**src/rtl/ir_sm_decode.sv**
```systemverilog
`default_nettype none
// ============================================================================
//  Module   : ir_sm_decode
//  Purpose  : Instruction register, fetch/execute machine-state toggle,
//             carry/zero flag registers, fetched-instruction counter and
//             one-hot combinational instruction decode for a small CPU.
//  Ports    : clk, rst (async, active-high)
//             ins[7:0], ir_ld      - instruction byte and IR load strobe
//             sm_en                - machine-state toggle enable
//             cf_en, zf_en         - flag update enables (execute state only)
//             alu_cf, alu_zf       - flag sources from ALU/shifter
//             ir[7:0], sm          - instruction register, machine state
//             movea..halt          - one-hot decode of ir
//             cf, zf               - registered flags
//             icount[7:0]          - fetched-instruction counter
//             illegal              - ir holds an unassigned encoding
//  Config   : ILLEGAL_TRAP_EN - when defined, unassigned encodings decode as
//             halt and raise illegal; otherwise they decode as nop and
//             illegal is tied low.
//  Revision : 1.0 - initial release
// ============================================================================
module ir_sm_decode (
   input  logic       clk,
   input  logic       rst,
   input  logic [7:0] ins,
   input  logic       ir_ld,
   input  logic       sm_en,
   input  logic       cf_en,
   input  logic       zf_en,
   input  logic       alu_cf,
   input  logic       alu_zf,
   output logic [7:0] ir,
   output logic       sm,
   output logic       movea,
   output logic       moveb,
   output logic       movec,
   output logic       add,
   output logic       sub,
   output logic       and1,
   output logic       not1,
   output logic       rsr,
   output logic       rsl,
   output logic       jmp,
   output logic       jz,
   output logic       jc,
   output logic       in1,
   output logic       out1,
   output logic       nop,
   output logic       halt,
   output logic       cf,
   output logic       zf,
   output logic [7:0] icount,
   output logic       illegal
);

   typedef enum logic {
      ST_FETCH = 1'b0,
      ST_EXEC  = 1'b1
   } state_t;

   state_t state;
   logic   unassigned;

   // All architectural state. Flag updates look at the state before the
   // edge, so a flag write lands in the execute cycle even if sm toggles
   // back to fetch on the same edge.
   always_ff @(posedge clk or posedge rst) begin
      if (rst) begin
         state  <= ST_FETCH;
         ir     <= 8'h00;
         icount <= 8'h00;
         cf     <= 1'b0;
         zf     <= 1'b0;
      end else begin
         if (sm_en) begin
            state <= (state == ST_FETCH) ? ST_EXEC : ST_FETCH;
         end
         if (ir_ld) begin
            ir     <= ins;
            icount <= icount + 8'd1;
         end
         if ((state == ST_EXEC) && cf_en) begin
            cf <= alu_cf;
         end
         if ((state == ST_EXEC) && zf_en) begin
            zf <= alu_zf;
         end
      end
   end

   assign sm = (state == ST_EXEC);

   // Zero-latency one-hot decode from the current ir.
   always_comb begin
      movea      = 1'b0;
      moveb      = 1'b0;
      movec      = 1'b0;
      add        = 1'b0;
      sub        = 1'b0;
      and1       = 1'b0;
      not1       = 1'b0;
      rsr        = 1'b0;
      rsl        = 1'b0;
      jmp        = 1'b0;
      jz         = 1'b0;
      jc         = 1'b0;
      in1        = 1'b0;
      out1       = 1'b0;
      nop        = 1'b0;
      halt       = 1'b0;
      unassigned = 1'b0;
      case (ir[7:4])
         4'b1100: movea = 1'b1;
         4'b1101: moveb = 1'b1;
         4'b1110: movec = 1'b1;
         4'b1001: add   = 1'b1;
         4'b0110: sub   = 1'b1;
         4'b1011: and1  = 1'b1;
         4'b0101: not1  = 1'b1;
         4'b1010: begin
            case (ir[1:0])
               2'b00:   rsr        = 1'b1;
               2'b11:   rsl        = 1'b1;
               default: unassigned = 1'b1;
            endcase
         end
         4'b0011: begin
            case (ir[1:0])
               2'b00:   jmp        = 1'b1;
               2'b01:   jz         = 1'b1;
               2'b10:   jc         = 1'b1;
               default: unassigned = 1'b1;
            endcase
         end
         4'b0010: in1   = 1'b1;
         4'b0100: out1  = 1'b1;
         4'b0000: nop   = 1'b1;
         4'b1000: halt  = 1'b1;
         default: unassigned = 1'b1;   // 0001, 0111, 1111
      endcase
`ifdef ILLEGAL_TRAP_EN
      // Trap: stop the machine on anything undefined.
      if (unassigned) halt = 1'b1;
`else
      // Tolerant: treat anything undefined as a no-operation.
      if (unassigned) nop = 1'b1;
`endif
   end

`ifdef ILLEGAL_TRAP_EN
   assign illegal = unassigned;
`else
   assign illegal = 1'b0;
`endif

endmodule
`default_nettype wire

```
**config.mk**
```make
export PLATFORM = ihp-sg13g2
export DESIGN_NAME = ir_sm_decode
export DESIGN_NICKNAME = d
export VERILOG_FILES = /design/src/rtl/ir_sm_decode.sv
export SDC_FILE = /design/constraint.sdc
export NUM_CORES = 1
export LEC_CHECK = 0
export BUFFER_PORTS_ARGS = -buffer_cell sg13g2_buf_2
export CAP_MARGIN = 15
export CORE_AREA = 17 17 80 83
export CTS_CLUSTER_SIZE = 6
export DETAILED_ROUTE_END_ITERATION = 12
export DIE_AREA = 0 0 97 100
export PLACE_DENSITY = 0.76
export SLEW_MARGIN = 5
export SYNTH_ARGS = -nofsm -noshare
export SYNTH_HDL_FRONTEND = slang
export SYNTH_SLANG_ARGS = --single-unit
```
**constraint.sdc**
```tcl
create_clock -name clk -period 1.9 [get_ports clk]
set_input_delay 0.285 -clock clk [delete_from_list [all_inputs] [get_ports clk]]
set_output_delay 0.285 -clock clk [all_outputs]
set_load 0.01 [all_outputs]
```
**ihp-sg13g2_excerpts/config.mk**
```make
# From ihp-sg13g2/config.mk (excerpt)
# The design's config.mk overrides what is set with ?=.
export DONT_USE_CELLS += \
sg13g2_lgcp_1 \
sg13g2_sighold \
sg13g2_slgcp_1 \
sg13g2_dfrbp_2
export MIN_ROUTING_LAYER    ?= Metal2
export MAX_ROUTING_LAYER    ?= Metal5
```
**ihp-sg13g2_excerpts/tech.lef**
```lef
# From ihp-sg13g2/lef/sg13g2_tech.lef (excerpt)
LAYER Metal1
  TYPE ROUTING ;
  DIRECTION HORIZONTAL ;
  PITCH 0.42 ;
  WIDTH 0.16 ;
END Metal1
LAYER Metal2
  TYPE ROUTING ;
  DIRECTION VERTICAL ;
  PITCH 0.48 ;
  WIDTH 0.20 ;
END Metal2
LAYER Metal3
  TYPE ROUTING ;
  DIRECTION HORIZONTAL ;
  PITCH 0.42 ;
  WIDTH 0.20 ;
END Metal3
LAYER Metal4
  TYPE ROUTING ;
  DIRECTION VERTICAL ;
  PITCH 0.48 ;
  WIDTH 0.20 ;
END Metal4
LAYER Metal5
  TYPE ROUTING ;
  DIRECTION HORIZONTAL ;
  PITCH 0.42 ;
  WIDTH 0.20 ;
END Metal5
# From ihp-sg13g2/lef/sg13g2_stdcell.lef (excerpt)
SITE CoreSite
  CLASS CORE ;
  SIZE 0.48 BY 3.78 ;
END CoreSite
```
**ihp-sg13g2_excerpts/setRC.tcl**
```tcl
# From ihp-sg13g2/setRC.tcl (excerpt)
# Resistance in kohm and capacitance in pF, per um of wire. Final timing uses extracted values instead.
set_layer_rc -layer Metal2 -resistance 2.53519E-03 -capacitance 1.69121E-04
set_layer_rc -layer Metal3 -resistance 1.54329E-03 -capacitance 1.82832E-04
set_layer_rc -layer Metal4 -resistance 6.31424E-04 -capacitance 1.66454E-04
set_layer_rc -layer Metal5 -resistance 6.84051E-04 -capacitance 8.57431E-05
set_wire_rc -signal -resistance 2.07259E-03 -capacitance 1.73072E-04
set_wire_rc -clock -resistance 2.48603E-03 -capacitance 1.44812E-04
```
**ihp-sg13g2_excerpts/cells.lib**
```liberty
/* Excerpt of the cell library that the flow read, with its values unchanged. It holds, for a
   selection of cell families, the type with the most instances after synthesis of run 1. It also
   covers part of the worst setup path after synthesis of run 1. Delay tables are given for some
   arcs of that path, cut to the rows and columns near its slews and loads. The other tables are
   samples, cut to their first index points. Other cells, attributes and tables are omitted. */
/* ihp-sg13g2/lib/sg13g2_stdcell_typ_1p20V_25C.lib */
library (sg13g2_stdcell_typ_1p20V_25C) {
  delay_model : table_lookup;
  capacitive_load_unit (1,pf);
  leakage_power_unit : "1pW";
  time_unit : "1ns";
  voltage_unit : "1V";
  input_threshold_pct_fall : 50;
  input_threshold_pct_rise : 50;
  nom_temperature : 25;
  nom_voltage : 1.2;
  output_threshold_pct_fall : 50;
  output_threshold_pct_rise : 50;
  slew_lower_threshold_pct_fall : 20;
  slew_lower_threshold_pct_rise : 20;
  slew_upper_threshold_pct_fall : 80;
  slew_upper_threshold_pct_rise : 80;
  operating_conditions (sg13g2_stdcell_typ_1p20V_25C) {
    process : 1;
    temperature : 25;
    voltage : 1.2;
  }
  lu_table_template (TIMING_DELAY_7x7ds1) {
    variable_1 : input_net_transition;
    variable_2 : total_output_net_capacitance;
  }
  power_lut_template (passive_POWER_7x1ds1) {
    variable_1 : input_transition_time;
  }
  cell (sg13g2_buf_8) {
    area : 23.5872;
    pin (X) {
      direction : "output";
      function : "A";
      timing () {
        related_pin : "A";
        timing_sense : positive_unate;
        timing_type : combinational;
        cell_rise (TIMING_DELAY_7x7ds1) {
          index_1 ("0.0186, 0.0966");
          index_2 ("0.001, 0.1872");
          values ( \
            "0.0558704, 0.128711", \
            "0.0936785, 0.167695" \
          );
        }
      }
    }
    pin (A) {
      direction : "input";
      capacitance : 0.00856578;
    }
  }
  cell (sg13g2_dfrbpq_1) {
    area : 48.9888;
    cell_leakage_power : 510.516;
    pin (Q) {
      direction : "output";
      function : "IQ";
      timing () {
        related_pin : "CLK";
        timing_sense : non_unate;
        timing_type : rising_edge;
        cell_rise (TIMING_DELAY_7x7ds1) {
          index_1 ("0.0186, 0.0966");
          index_2 ("0.001, 0.0234");
          values ( \
            "0.156312, 0.221556", \
            "0.193883, 0.259702" \
          );
        }
      }
    }
    pin (CLK) {
      direction : "input";
      capacitance : 0.00276968;
      internal_power () {
        rise_power (passive_POWER_7x1ds1) {
          index_1 ("0.0186, 0.0966, 0.174");
          values ( \
            "0.0110468, 0.0106605, 0.0106869" \
          );
        }
      }
    }
    pin (D) {
      direction : "input";
      capacitance : 0.00141962;
    }
    pin (RESET_B) {
      direction : "input";
      capacitance : 0.00508666;
    }
    ff (IQ,IQN) {
      clear : "RESET_B'";
      clocked_on : "CLK";
      next_state : "D";
    }
  }
  cell (sg13g2_nand2_1) {
    area : 7.2576;
    cell_leakage_power : 81.2456;
    pin (Y) {
      direction : "output";
      function : "!(A*B)";
    }
    pin (A) {
      direction : "input";
      capacitance : 0.00288593;
    }
    pin (B) {
      direction : "input";
      capacitance : 0.00297812;
    }
  }
  cell (sg13g2_nand2b_1) {
    area : 9.072;
    pin (Y) {
      direction : "output";
      function : "!(!A_N*B)";
      timing () {
        related_pin : "B";
        timing_sense : negative_unate;
        timing_type : combinational;
        cell_fall (TIMING_DELAY_7x7ds1) {
          index_1 ("0.0186, 0.0966");
          index_2 ("0.001, 0.0234, 0.039");
          values ( \
            "0.0378554, 0.132506, 0.196462", \
            "0.0611691, 0.167966, 0.232847" \
          );
        }
      }
    }
    pin (A_N) {
      direction : "input";
      capacitance : 0.00224218;
    }
    pin (B) {
      direction : "input";
      capacitance : 0.00302537;
    }
  }
  cell (sg13g2_nor3_1) {
    area : 9.072;
    cell_leakage_power : 95.0841;
    pin (Y) {
      direction : "output";
      function : "!(A+B+C)";
      timing () {
        related_pin : "A";
        timing_sense : negative_unate;
        timing_type : combinational;
        cell_rise (TIMING_DELAY_7x7ds1) {
          index_1 ("0.0966, 0.174");
          index_2 ("0.001, 0.0234, 0.039");
          values ( \
            "0.10234, 0.302984, 0.439952", \
            "0.117871, 0.324683, 0.461865" \
          );
        }
      }
    }
    pin (A) {
      direction : "input";
      capacitance : 0.00301098;
    }
    pin (B) {
      direction : "input";
      capacitance : 0.00302226;
    }
    pin (C) {
      direction : "input";
      capacitance : 0.00289876;
    }
  }
  cell (sg13g2_or3_1) {
    area : 12.7008;
    pin (X) {
      direction : "output";
      function : "(A+B+C)";
      timing () {
        related_pin : "A";
        timing_sense : positive_unate;
        timing_type : combinational;
        cell_rise (TIMING_DELAY_7x7ds1) {
          index_1 ("0.0186, 0.0966, 0.174");
          index_2 ("0.001, 0.0234");
          values ( \
            "0.0645564, 0.132197", \
            "0.105442, 0.173477", \
            "0.133239, 0.202366" \
          );
        }
      }
    }
    pin (A) {
      direction : "input";
      capacitance : 0.00259423;
    }
    pin (B) {
      direction : "input";
      capacitance : 0.00252763;
    }
    pin (C) {
      direction : "input";
      capacitance : 0.00240308;
    }
  }
}
```
## Yosys cells after proc, flatten, opt, wreduce, memory -nomap -nowiden

Index checks and enable logic that the tools add are counted.

- Register bits: 19
- Input port bits: 16
- Logic and storage cells: 53

- $add $sub $neg: 1
- Equality and inequality tests: 15
- Multiplexer cells: 25
- Reduce and logical (&&, ||, !) cells: 7

Operator list:

| kind | number |
|---|---|
| $eq 4x4->1 const B | 7 |
| $mux 1 | 24 |
| $eq 4x3->1 const B | 3 |
| $reduce_or 11->1 | 1 |
| $add 8x1->8 const B | 1 |
| $eq 4x2->1 const B | 2 |
| $eq 2x2->1 const B | 2 |
| $logic_not 4->1 | 1 |
| $pmux 1 s3 | 1 |
| $reduce_or 3->1 | 1 |
| $eq 2x1->1 const B | 1 |
| $logic_and 1x1->1 | 2 |
| $logic_not 2->1 | 1 |
| $reduce_or 2->1 | 1 |

## Logic depth before layout (Yosys ltp)

Gate-level depths: netlist of run 1.

- Depth in word-level cells: 5
- Mapped depth: 4
- Gate-level depth less buffers: 3

## Least setup slack after synthesis of run 1

OpenSTA, ideal clock, no wires.

- Path kind: register to output
- From: reg ir[7]
- To: out nop
- Arrival time: 0.655 ns
- Slack: 0.960 ns
- Cell stages (with the launch flop): 5
- Buffers on the path: 1
- Cells stage by stage: dfrbpq_1 > buf_8 > nand2b_1 > nor3_1 > or3_1

- Longest elaborated chain between the ends: 4
- Elaborated cells between the ends (all ways): 17
- Classes of those cells: eq/ne: 12; mux: 3; reduce/logical: 2

RTL lines:

| element | RTL line | source |
|---|---|---|
| start: declaration | 32 | `output logic [7:0] ir,` |
| start signal: assignment | 79 | `ir <= ins;` |
| $eq 4x4->1, or another cell as far along | 112 | `case (ir[7:4])` |
| $reduce_or 11->1 (no line) | -- |  |
| $pmux 1 s3 | 112 |  |
| $mux 1 (*) | 146 | `if (unassigned) nop = 1'b1;` |
| end: declaration | 48 | `output logic nop,` |

Mark *: on every way between the ends. The rest lies on a longest branch, timed or not.

## Final worst setup path of run 1

Ends and elaborated chain as after synthesis.

## Use of the excerpt's cells after synthesis of run 1

Cells by type:

| cell | number | total area (sq um) |
|---|---|---|
| dfrbpq_1 | 19 | 930.8 |
| nand2_1 | 11 | 79.8 |
| nor3_1 | 8 | 72.6 |
| nand2b_1 | 4 | 36.3 |
| buf_8 | 1 | 23.6 |
| or3_1 | 1 | 12.7 |
| types not in the excerpt (15) | 45 | 526.2 |
| all cells | 89 | 1681.9 |

## Worst setup path after synthesis of run 1, arc by arc

OpenSTA, ideal clock, no wires.

- Path kind: register to output
- Clock arrival at the launching flip-flop: 0.0000 ns

Arc by arc:

| cell | arc | edge in and out | input transition (ns) | output load (pF) | arc delay (ns) |
|---|---|---|---|---|---|
| dfrbpq_1 | CLK->Q | rise->rise | 0.0000 | 0.0187 | 0.1988 |
| buf_8 | A->X | rise->rise | 0.0851 | 0.0260 | 0.0980 |
| nand2b_1 | B->Y | rise->fall | 0.0294 | 0.0178 | 0.1133 |
| nor3_1 | A->Y | fall->rise | 0.1143 | 0.0026 | 0.1204 |
| or3_1 | A->X | rise->rise | 0.0801 | 0.0100 | 0.1241 |

- Arrival time: 0.6546 ns
- Required time: 1.6150 ns
- Slack: 0.9604 ns

==> out/results.ini, run 1 <==
[synth]
synth_area_mm2 = 0.00168
yosys.cell_types.count = 21
synth_top_area_cell = dfrbpq_1
syn-num-nets = 105
synthesis.instances = 89
synth.avg_cell_area_um2 = 18.9
ys_ff_latch = 19
ys_seq_area_frac = 0.553
netlist_top_cells_area = dfrbpq_1 55%, mux2_1 7.6%, xnor2_1 6.0%
synth_top_area_frac = 0.553
synth_warnings = 1

[global_routing]
grt_max_degree = 9
grt_usage = 0.0559
grt-ovfl-total = 0
grt_antenna_before_repair = 0
grt_pass1_vias = 828
grt_pass1_wl_um = 5540

[setup_path]
r2r-start = icount[0]$_DFFE_PP0P_
worst_r2r_path_depth = 3
critical_path_class = flop to primary output
rr_endpoint = icount[7]$_DFFE_PP0P_
cp-start-kind = flop
arrival_ns = 1.07
r2r_slack_ns = 1.07
cp_max_fo = 8
critPathCaptureType = primary output
critPathRequiredTime_ns = 1.62

[cts]
clk_path_buf_depth = 2
cts.sinks = 19
numCtsBuffers = 5
clk_latency_ns = 0.18
clkTransAtPathRegs_ns = 0.05
cts-root-buf = buf_2
htreeDepth = 2
cts_tree = built
cts_resized = 0
post-cts-setup-buffers = 0
holdBufCountCts = 0

[timing]
fin_tns_setup_ns = 0
finalMaxSlewViolations = 0
period_minus_slack_ns = 1.35
drv_fanout = 0
fmax_ghz = 0.740
skew_ns = 0.00340
fin_crit_sh = 0.711
finalSetupViolations = 0
grt_setup_unrepaired = no
hold_viol = 0
worst_slew_pin_slew_ns = 0.219
holdWs_ns = 0.231
slew_headroom = 0.913

[drt]
ant_nets = 0
vias = 790
drt-pass1-iter-count = 4
wl_per_cell_um = 24.6
wl_um = 3650
viasPerCell = 5.34
first_iter_violations = 58
drc = 0

[place]
port_buffers = 50
place_congestion = 0.535
hpwlAfterDp_um = 2990

[floorplanning]
pin_count = 52
start_util = 0.446
dieArea_mm2 = 0.00970
num_rows = 16
core_mm2 = 0.00377
taps = 0
dieHeight_um = 100
die_w_um = 97

[worst_hold_path]
hp-start = sm_en
hold_path.class = primary input to flop
hold_depth = 2
min_to = sm$_DFFE_PP0P_

[power]
ir_worst_vdd_v = 0.00635
p_leak_nw = 112
powerDensity_mw_per_mm2 = 527

[job]
cap_violations = 0

[cells_and_area]
fillers = 207
area_growth_pct = 29.9
nNetsFinal = 165
antenna_cells = 0
drive_gt1_frac = 0.385

[outcome]
outcome = complete, no violations

-- power by group --
group	total, mW	internal (mW)	switching [mW]
combinational	0.264	0.145	0.119
sequential	0.756	0.690	0.0654
clock	0.132	0.0538	0.0779
-- routing by layer --
layer / part of all wire / global-route usage / vias to the layer above / wire, µm
Metal1: - / - / 430 / -
Metal4: 0.017 / 0 / 0 / 62
Metal2: 0.55 / 0.151 / 349 / 2000
Metal5: 0 / 0 / - / 0
Metal3: 0.43 / 0.0828 / 11 / 1580
-- synthesized netlist by cell type, drive strengths merged --
cell	instances
and2	1
and4	1
buf	4
dfrbpq	19
inv	4
mux2	7
nand2	11
nand2b	5
nand3	3
nand4	1
nor2	5
nor3	8
nor4	5
o21ai	3
or3	1
tielo	1
xnor2	7
xor2	3
-- stage by stage --
| stage | total power [mW] | setup WS [ns] | instance area (µm²) | cells | util |
|---|---|---|---|---|---|
| floorplan | 0.897 | 0.960 | 1680 | 89 | - |
| global placement | 1.02 | 0.822 | 2130 | 142 | 0.565 |
| detailed placement | 1.03 | 0.759 | 2130 | 142 | 0.565 |
| CTS | 1.16 | 0.550 | 2180 | 148 | 0.579 |
| global route | 1.21 | 0.438 | 2180 | 148 | 0.579 |
| finish | 1.15 | 0.548 | 2180 | 148 | 0.579 |
-- state kept, by name, summed over array words and instances (netlist names) --
name,flops
ir,8
icount,8
sm,1
zf,1
cf,1
-- layout by cell type (no fill, tap or decap) --
cell type,count
buf_2,55
dfrbpq_1,19
nand2_1,11
nor3_1,8
xnor2_1,7
mux2_1,7
buf_1,7
inv_1,5
nor2_1,5
nor4_1,5
nand2b_1,4
nand3_1,3
xor2_1,3
o21ai_1,3
and4_2,1
and2_1,1
nand2b_2,1
or3_1,1
nand4_1,1
tielo,1
-- cell families (layout without fill, tap and decap cells) --
kind of cell              Yosys count  after routing  synth area share
other                               1              1           0.00431
buffers and inverters               8             67            0.0442
muxes                               7              7            0.0755
xor gates and xnor gates           10             10            0.0863
AOI/OAI and AO/OA                   3              3            0.0162
and+or+nand+nor                    41             41             0.220
DFF                                19             19             0.553
-- worst max-delay path, cell delays in order, from the launching register on --
cell and delay, ns:
dfrbpq_1 0.21, buf_1 0.15, nand2b_1 0.18, nor3_1 0.14
or3_1 0.11, buf_2 0.08
-- worst max-delay path by stage --
stage                                 start  cells after the start  endpoint
after floorplan           ir[7]$_DFFE_PP0P_                      4       nop
after global placement    ir[7]$_DFFE_PP0P_                      5       nop
after detailed placement  ir[7]$_DFFE_PP0P_                      5       nop
after CTS                 ir[7]$_DFFE_PP0P_                      5       nop
after global routing      ir[7]$_DFFE_PP0P_                      5       nop
final                     ir[7]$_DFFE_PP0P_                      5       nop
-- final cells by class --
class / instances / area (µm²) / area share
timing repair buffer: 57 / 504 / 0.231
tie: 1 / 7.26 / 0.00332
clock inverter: 1 / 5.44 / 0.00249
sequential: 19 / 931 / 0.426
clock buffer: 5 / 45.4 / 0.0208
inverter: 4 / 21.8 / 0.00997
multi-input combinational: 61 / 670 / 0.306
No activity file was read; power rests on OpenSTA's default activity.
==> run 2: changes to the inputs <==
==> constraint.sdc (replaced) <==
create_clock -name clk -period 1.4 [get_ports clk]
set_input_delay 0.21 -clock clk [delete_from_list [all_inputs] [get_ports clk]]
set_output_delay 0.21 -clock clk [all_outputs]
set_load 0.01 [all_outputs]
==> out/results.ini, run 2 (synthesized netlist as in run 1, its figures left out) <==
[cells_and_area]
final_common_cell = buf_2
fillers = 226
antenna_cells = 0
reg_top3 = icount: 8 flops, ir: 8 flops
final_cell_mix = 55 x buf_2, 19 x dfrbpq_1, 11 x nand2_1
stdcell_count = 148
final_cell_area_mm2 = 0.00218
drive_gt1_frac = 0.385
area_growth_pct = 29.9
nNetsFinal = 165

[global_routing]
grt_pass1_wl_um = 5630
grt_max_degree = 9
grt-ovfl-total = 0
grt_pass1_vias = 856
grt_usage = 0.0558
grt_antenna_before_repair = 0

[setup_path]
arrival_ns = 0.99
critPathCaptureType = primary output
cp-start-kind = flop
critPathRequiredTime_ns = 1.19
cp_max_fo = 7
critical_path_class = flop to primary output

[floorplanning]
taps = 0
pin_count = 52
dieArea_mm2 = 0.00970
core_mm2 = 0.00377
die_w_um = 97
start_util = 0.446
dieHeight_um = 100
num_rows = 16

[timing]
fin_tns_setup_ns = 0
skew_ns = 0.00700
finalMaxSlewViolations = 0
fmax_ghz = 0.832
worst_slew_pin_slew_ns = 0.222
fin_crit_sh = 0.858
grt_setup_unrepaired = no
slew_headroom = 0.911
drv_fanout = 0
finalSetupViolations = 0
period_minus_slack_ns = 1.20
hold_viol = 0

[power]
p_comb_frac = 0.228
p_leak_nw = 109
clkPwrFrac = 0.116
finalPower_mw = 1.56
internal_power_mw = 1.21
seqPwrFrac = 0.656
powerDensity_mw_per_mm2 = 715
p_sw_frac = 0.228
ir_worst_vdd_v = 0.0181
p_switching_uw = 356

[cts]
clk_path_buf_depth = 2
cts_tree = built
numCtsBuffers = 5
post-cts-setup-buffers = 0
cts-root-buf = buf_2
cts.sinks = 19
clk_latency_ns = 0.18
cts_resized = 0
holdBufCountCts = 0
clkTransAtPathRegs_ns = 0.06
htreeDepth = 2

[drt]
vias = 795
ant_nets = 0
wl_um = 3560
drt-pass1-iter-count = 4
viasPerCell = 5.37
wl_per_cell_um = 24.0
drc = 0
first_iter_violations = 50

[worst_hold_path]
hold_path.class = primary input to flop

[job]
cap_violations = 0

[place]
place_congestion = 0.531
hpwlAfterDp_um = 2950
place_area_mm2 = 0.00213
port_buffers = 50
dp_cells = 142

[outcome]
outcome = complete, no violations

-- run 2: cell counts in the layout (fill, tap and decap cells not counted) --
No cell type changed its count.
-- run 2: path summary, 6_finish.rpt --
check / cells past startpoint / slack, ns / startpoint / to
worst max-delay path: 4 / 0.20 / ir[4]$_DFFE_PP0P_ / jc
worst min-delay path: 2 / 0.16 / sm_en / sm$_DFFE_PP0P_
worst max register to register: 3 / 0.55 / icount[0]$_DFFE_PP0P_ / icount[7]$_DFFE_PP0P_
worst min register to register: 1 / 0.29 / icount[7]$_DFFE_PP0P_ / icount[7]$_DFFE_PP0P_
max in group asynchronous: 3 / 0.80 / rst / ir[5]$_DFFE_PP0P_
min in group asynchronous: 2 / 0.30 / rst / icount[1]$_DFFE_PP0P_
-- run 2: critical path: stages (launching register included) --
cell	delay, ns
dfrbpq_1	0.21
buf_1	0.14
nand2b_1	0.14
nor4_1	0.18
buf_2	0.14
-- run 2: stage by stage --
stage	util	hold slack, ns	setup slack, ns
after global placement	0.565	0.271	0.461
after detailed placement	0.565	0.276	0.423
after global routing	0.579	0.139	0.106
after floorplan	-	0.283	0.535
final	0.579	0.157	0.198
after CTS	0.579	0.148	0.200
-- run 2: power by group through the flow --
stage	sequential, mW	clock, mW	combinational, mW
3_5_place_dp	1.04	0	0.368
5_1_grt	1.05	0.208	0.394
6_report	1.02	0.180	0.356
3_3_place_gp	1.03	0	0.357
2_1_floorplan	1.06	0	0.162
4_1_cts	1.03	0.188	0.367
-- run 2: layout make-up --
| cell class | count | area, µm² | area share |
|---|---|---|---|
| multi-input cells | 61 | 670 | 0.306 |
| tie cells | 1 | 7.26 | 0.00332 |
| flip-flops and latches | 19 | 931 | 0.426 |
| clock buffers | 5 | 45.4 | 0.0208 |
| clock inverters | 1 | 5.44 | 0.00249 |
| repair buffers | 57 | 504 | 0.231 |
| inverters | 4 | 21.8 | 0.00997 |
-- run 2: per-layer routing --
| metal | wire (µm) | share of wire | GRT usage | vias to the layer above |
|---|---|---|---|---|
| Metal2 | 1900 | 0.53 | 0.147 | 353 |
| Metal3 | 1610 | 0.45 | 0.0858 | 12 |
| Metal1 | - | - | - | 430 |
| Metal4 | 50 | 0.014 | 0 | 0 |
| Metal5 | 0 | 0 | 0 | - |
==> run 3: changes to the inputs <==
==> constraint.sdc (replaced) <==
create_clock -name clk -period 1.4 [get_ports clk]
set_input_delay 0.21 -clock clk [delete_from_list [all_inputs] [get_ports clk]]
set_output_delay 0.21 -clock clk [all_outputs]
set_load 0.05 [all_outputs]
==> out/results.ini, run 3 (synthesized netlist as in run 1, its figures left out) <==
[setup_path]
critical_path_buf_inv_count = 2
cp-start-kind = flop
cp_max_fo = 8
arrival_ns = 1.07
critPathCaptureType = primary output
critPathRequiredTime_ns = 1.19
critPathTopFamily = simple AND/OR/NAND/NOR gates
critPathMaxStageDelay_ns = 0.24
critical_path_class = flop to primary output
slowest_stage = dfrbpq_1
worstPathCellList = buf_1, nand2b_2, nor3_1, or3_1, buf_2

[floorplanning]
dieArea_mm2 = 0.00970
start_util = 0.446
die_w_um = 97
pin_count = 52
num_rows = 16
core_mm2 = 0.00377
taps = 0
dieHeight_um = 100

[timing]
skew_ns = 0.00168
worst_slew_pin_slew_ns = 0.194
fmax_ghz = 0.780
slew_headroom = 0.923
holdWs_ns = 0.169
grt_setup_unrepaired = no
finalMaxSlewViolations = 0
hold_viol = 0
drv_fanout = 0
period_minus_slack_ns = 1.28
fin_crit_sh = 0.916
finalSetupViolations = 0

[job]
cap_violations = 0

[global_routing]
grt-ovfl-total = 0
grt_antenna_before_repair = 0
grt_usage = 0.0548
grt_pass1_vias = 844
grt_max_degree = 9
grt_pass1_wl_um = 5520

[cells_and_area]
fillers = 209
area_growth_pct = 30.5
drive_gt1_frac = 0.392
final_common_cell = buf_2
antenna_cells = 0
reg_top3 = icount: 8 flops, ir: 8 flops
nNetsFinal = 165
final_cell_mix = 55 x buf_2, 19 x dfrbpq_1, 11 x nand2_1

[power]
seqPwrFrac = 0.562
p_comb_frac = 0.339
p_switching_uw = 617
p_sw_frac = 0.337
p_leak_nw = 112
ir_worst_vdd_v = 0.00710
finalPower_mw = 1.83
internal_power_mw = 1.21
powerDensity_mw_per_mm2 = 833
clkPwrFrac = 0.099

[drt]
dr_wl_metal3_um = 1840
wl_per_cell_um = 24.0
drc = 0
vias = 819
wl_metal2_um = 1650
ant_nets = 0
dr_wl_metal4_um = 60
viasPerCell = 5.53
wl_um = 3550
first_iter_violations = 63
drt-pass1-iter-count = 4

[cts]
holdBufCountCts = 0
post-cts-setup-buffers = 0
numCtsBuffers = 5
cts.sinks = 19
clk_path_buf_depth = 2
cts_tree = built
clk_latency_ns = 0.18
cts_resized = 0
clkTransAtPathRegs_ns = 0.05
cts-root-buf = buf_2
htreeDepth = 2

[worst_hold_path]
hold_path.class = primary input to flop

[outcome]
outcome = complete, no violations

[place]
place_congestion = 0.501
port_buffers = 50
hpwlAfterDp_um = 2940

==> run 3: cell types whose count changed in the layout (fill, tap and decap cells not counted) <==
cell	before	now
nor4_2	0	1
nor4_1	5	4
==> run 3: final timing paths <==
| path | end | slack (ns) | depth (start not counted) | startpoint |
|---|---|---|---|---|
| setup / recovery | nop | 0.12 | 5 | ir[5]$_DFFE_PP0P_ |
| hold / removal | sm$_DFFE_PP0P_ | 0.17 | 2 | sm_en |
| setup reg to reg | icount[7]$_DFFE_PP0P_ | 0.56 | 3 | icount[0]$_DFFE_PP0P_ |
| hold reg to reg | icount[7]$_DFFE_PP0P_ | 0.30 | 1 | icount[7]$_DFFE_PP0P_ |
| max in group asynchronous | icount[0]$_DFFE_PP0P_ | 0.79 | 3 | rst |
| min in group asynchronous | zf$_DFFE_PP0P_ | 0.35 | 2 | rst |
==> run 3: per-layer routing <==
layer,share of wire,up-vias,global-route usage
Metal1,-,431,-
Metal4,0.017,0,0
Metal3,0.52,15,0.0995
Metal2,0.47,373,0.123
Metal5,0,-,0
==> run 3: area by class of cell <==
| class | count | area [µm²] | share of cell area |
|---|---|---|---|
| multi-input cells | 61 | 680 | 0.310 |
| flip-flops and latches | 19 | 931 | 0.424 |
| inverters | 4 | 21.8 | 0.00992 |
| clock inverters | 1 | 5.44 | 0.00248 |
| repair buffers | 57 | 504 | 0.230 |
| clock buffers | 5 | 45.4 | 0.0207 |
| tie cells | 1 | 7.26 | 0.00331 |
==> run 3: per-stage QoR <==
step	utilization	area, µm²	setup WS, ns	setup TNS (ns)	std cells
after global routing	0.582	2200	0.0317	0	148
final	0.582	2200	0.117	0	148
after global placement	0.568	2140	0.394	0	142
after floorplan	-	1690	-0.0609	-0.183	89
after detailed placement	0.568	2140	0.323	0	142
after CTS	0.582	2200	0.108	0	148
==> run 3: power by group through the flow <==
stage	combinational, mW	clock [mW]	sequential [mW]
floorplan	0.195	0	1.28
finish	0.620	0.182	1.03
detailed placement	0.626	0	1.04
global placement	0.617	0	1.03
CTS	0.626	0.189	1.03
global route	0.656	0.207	1.04
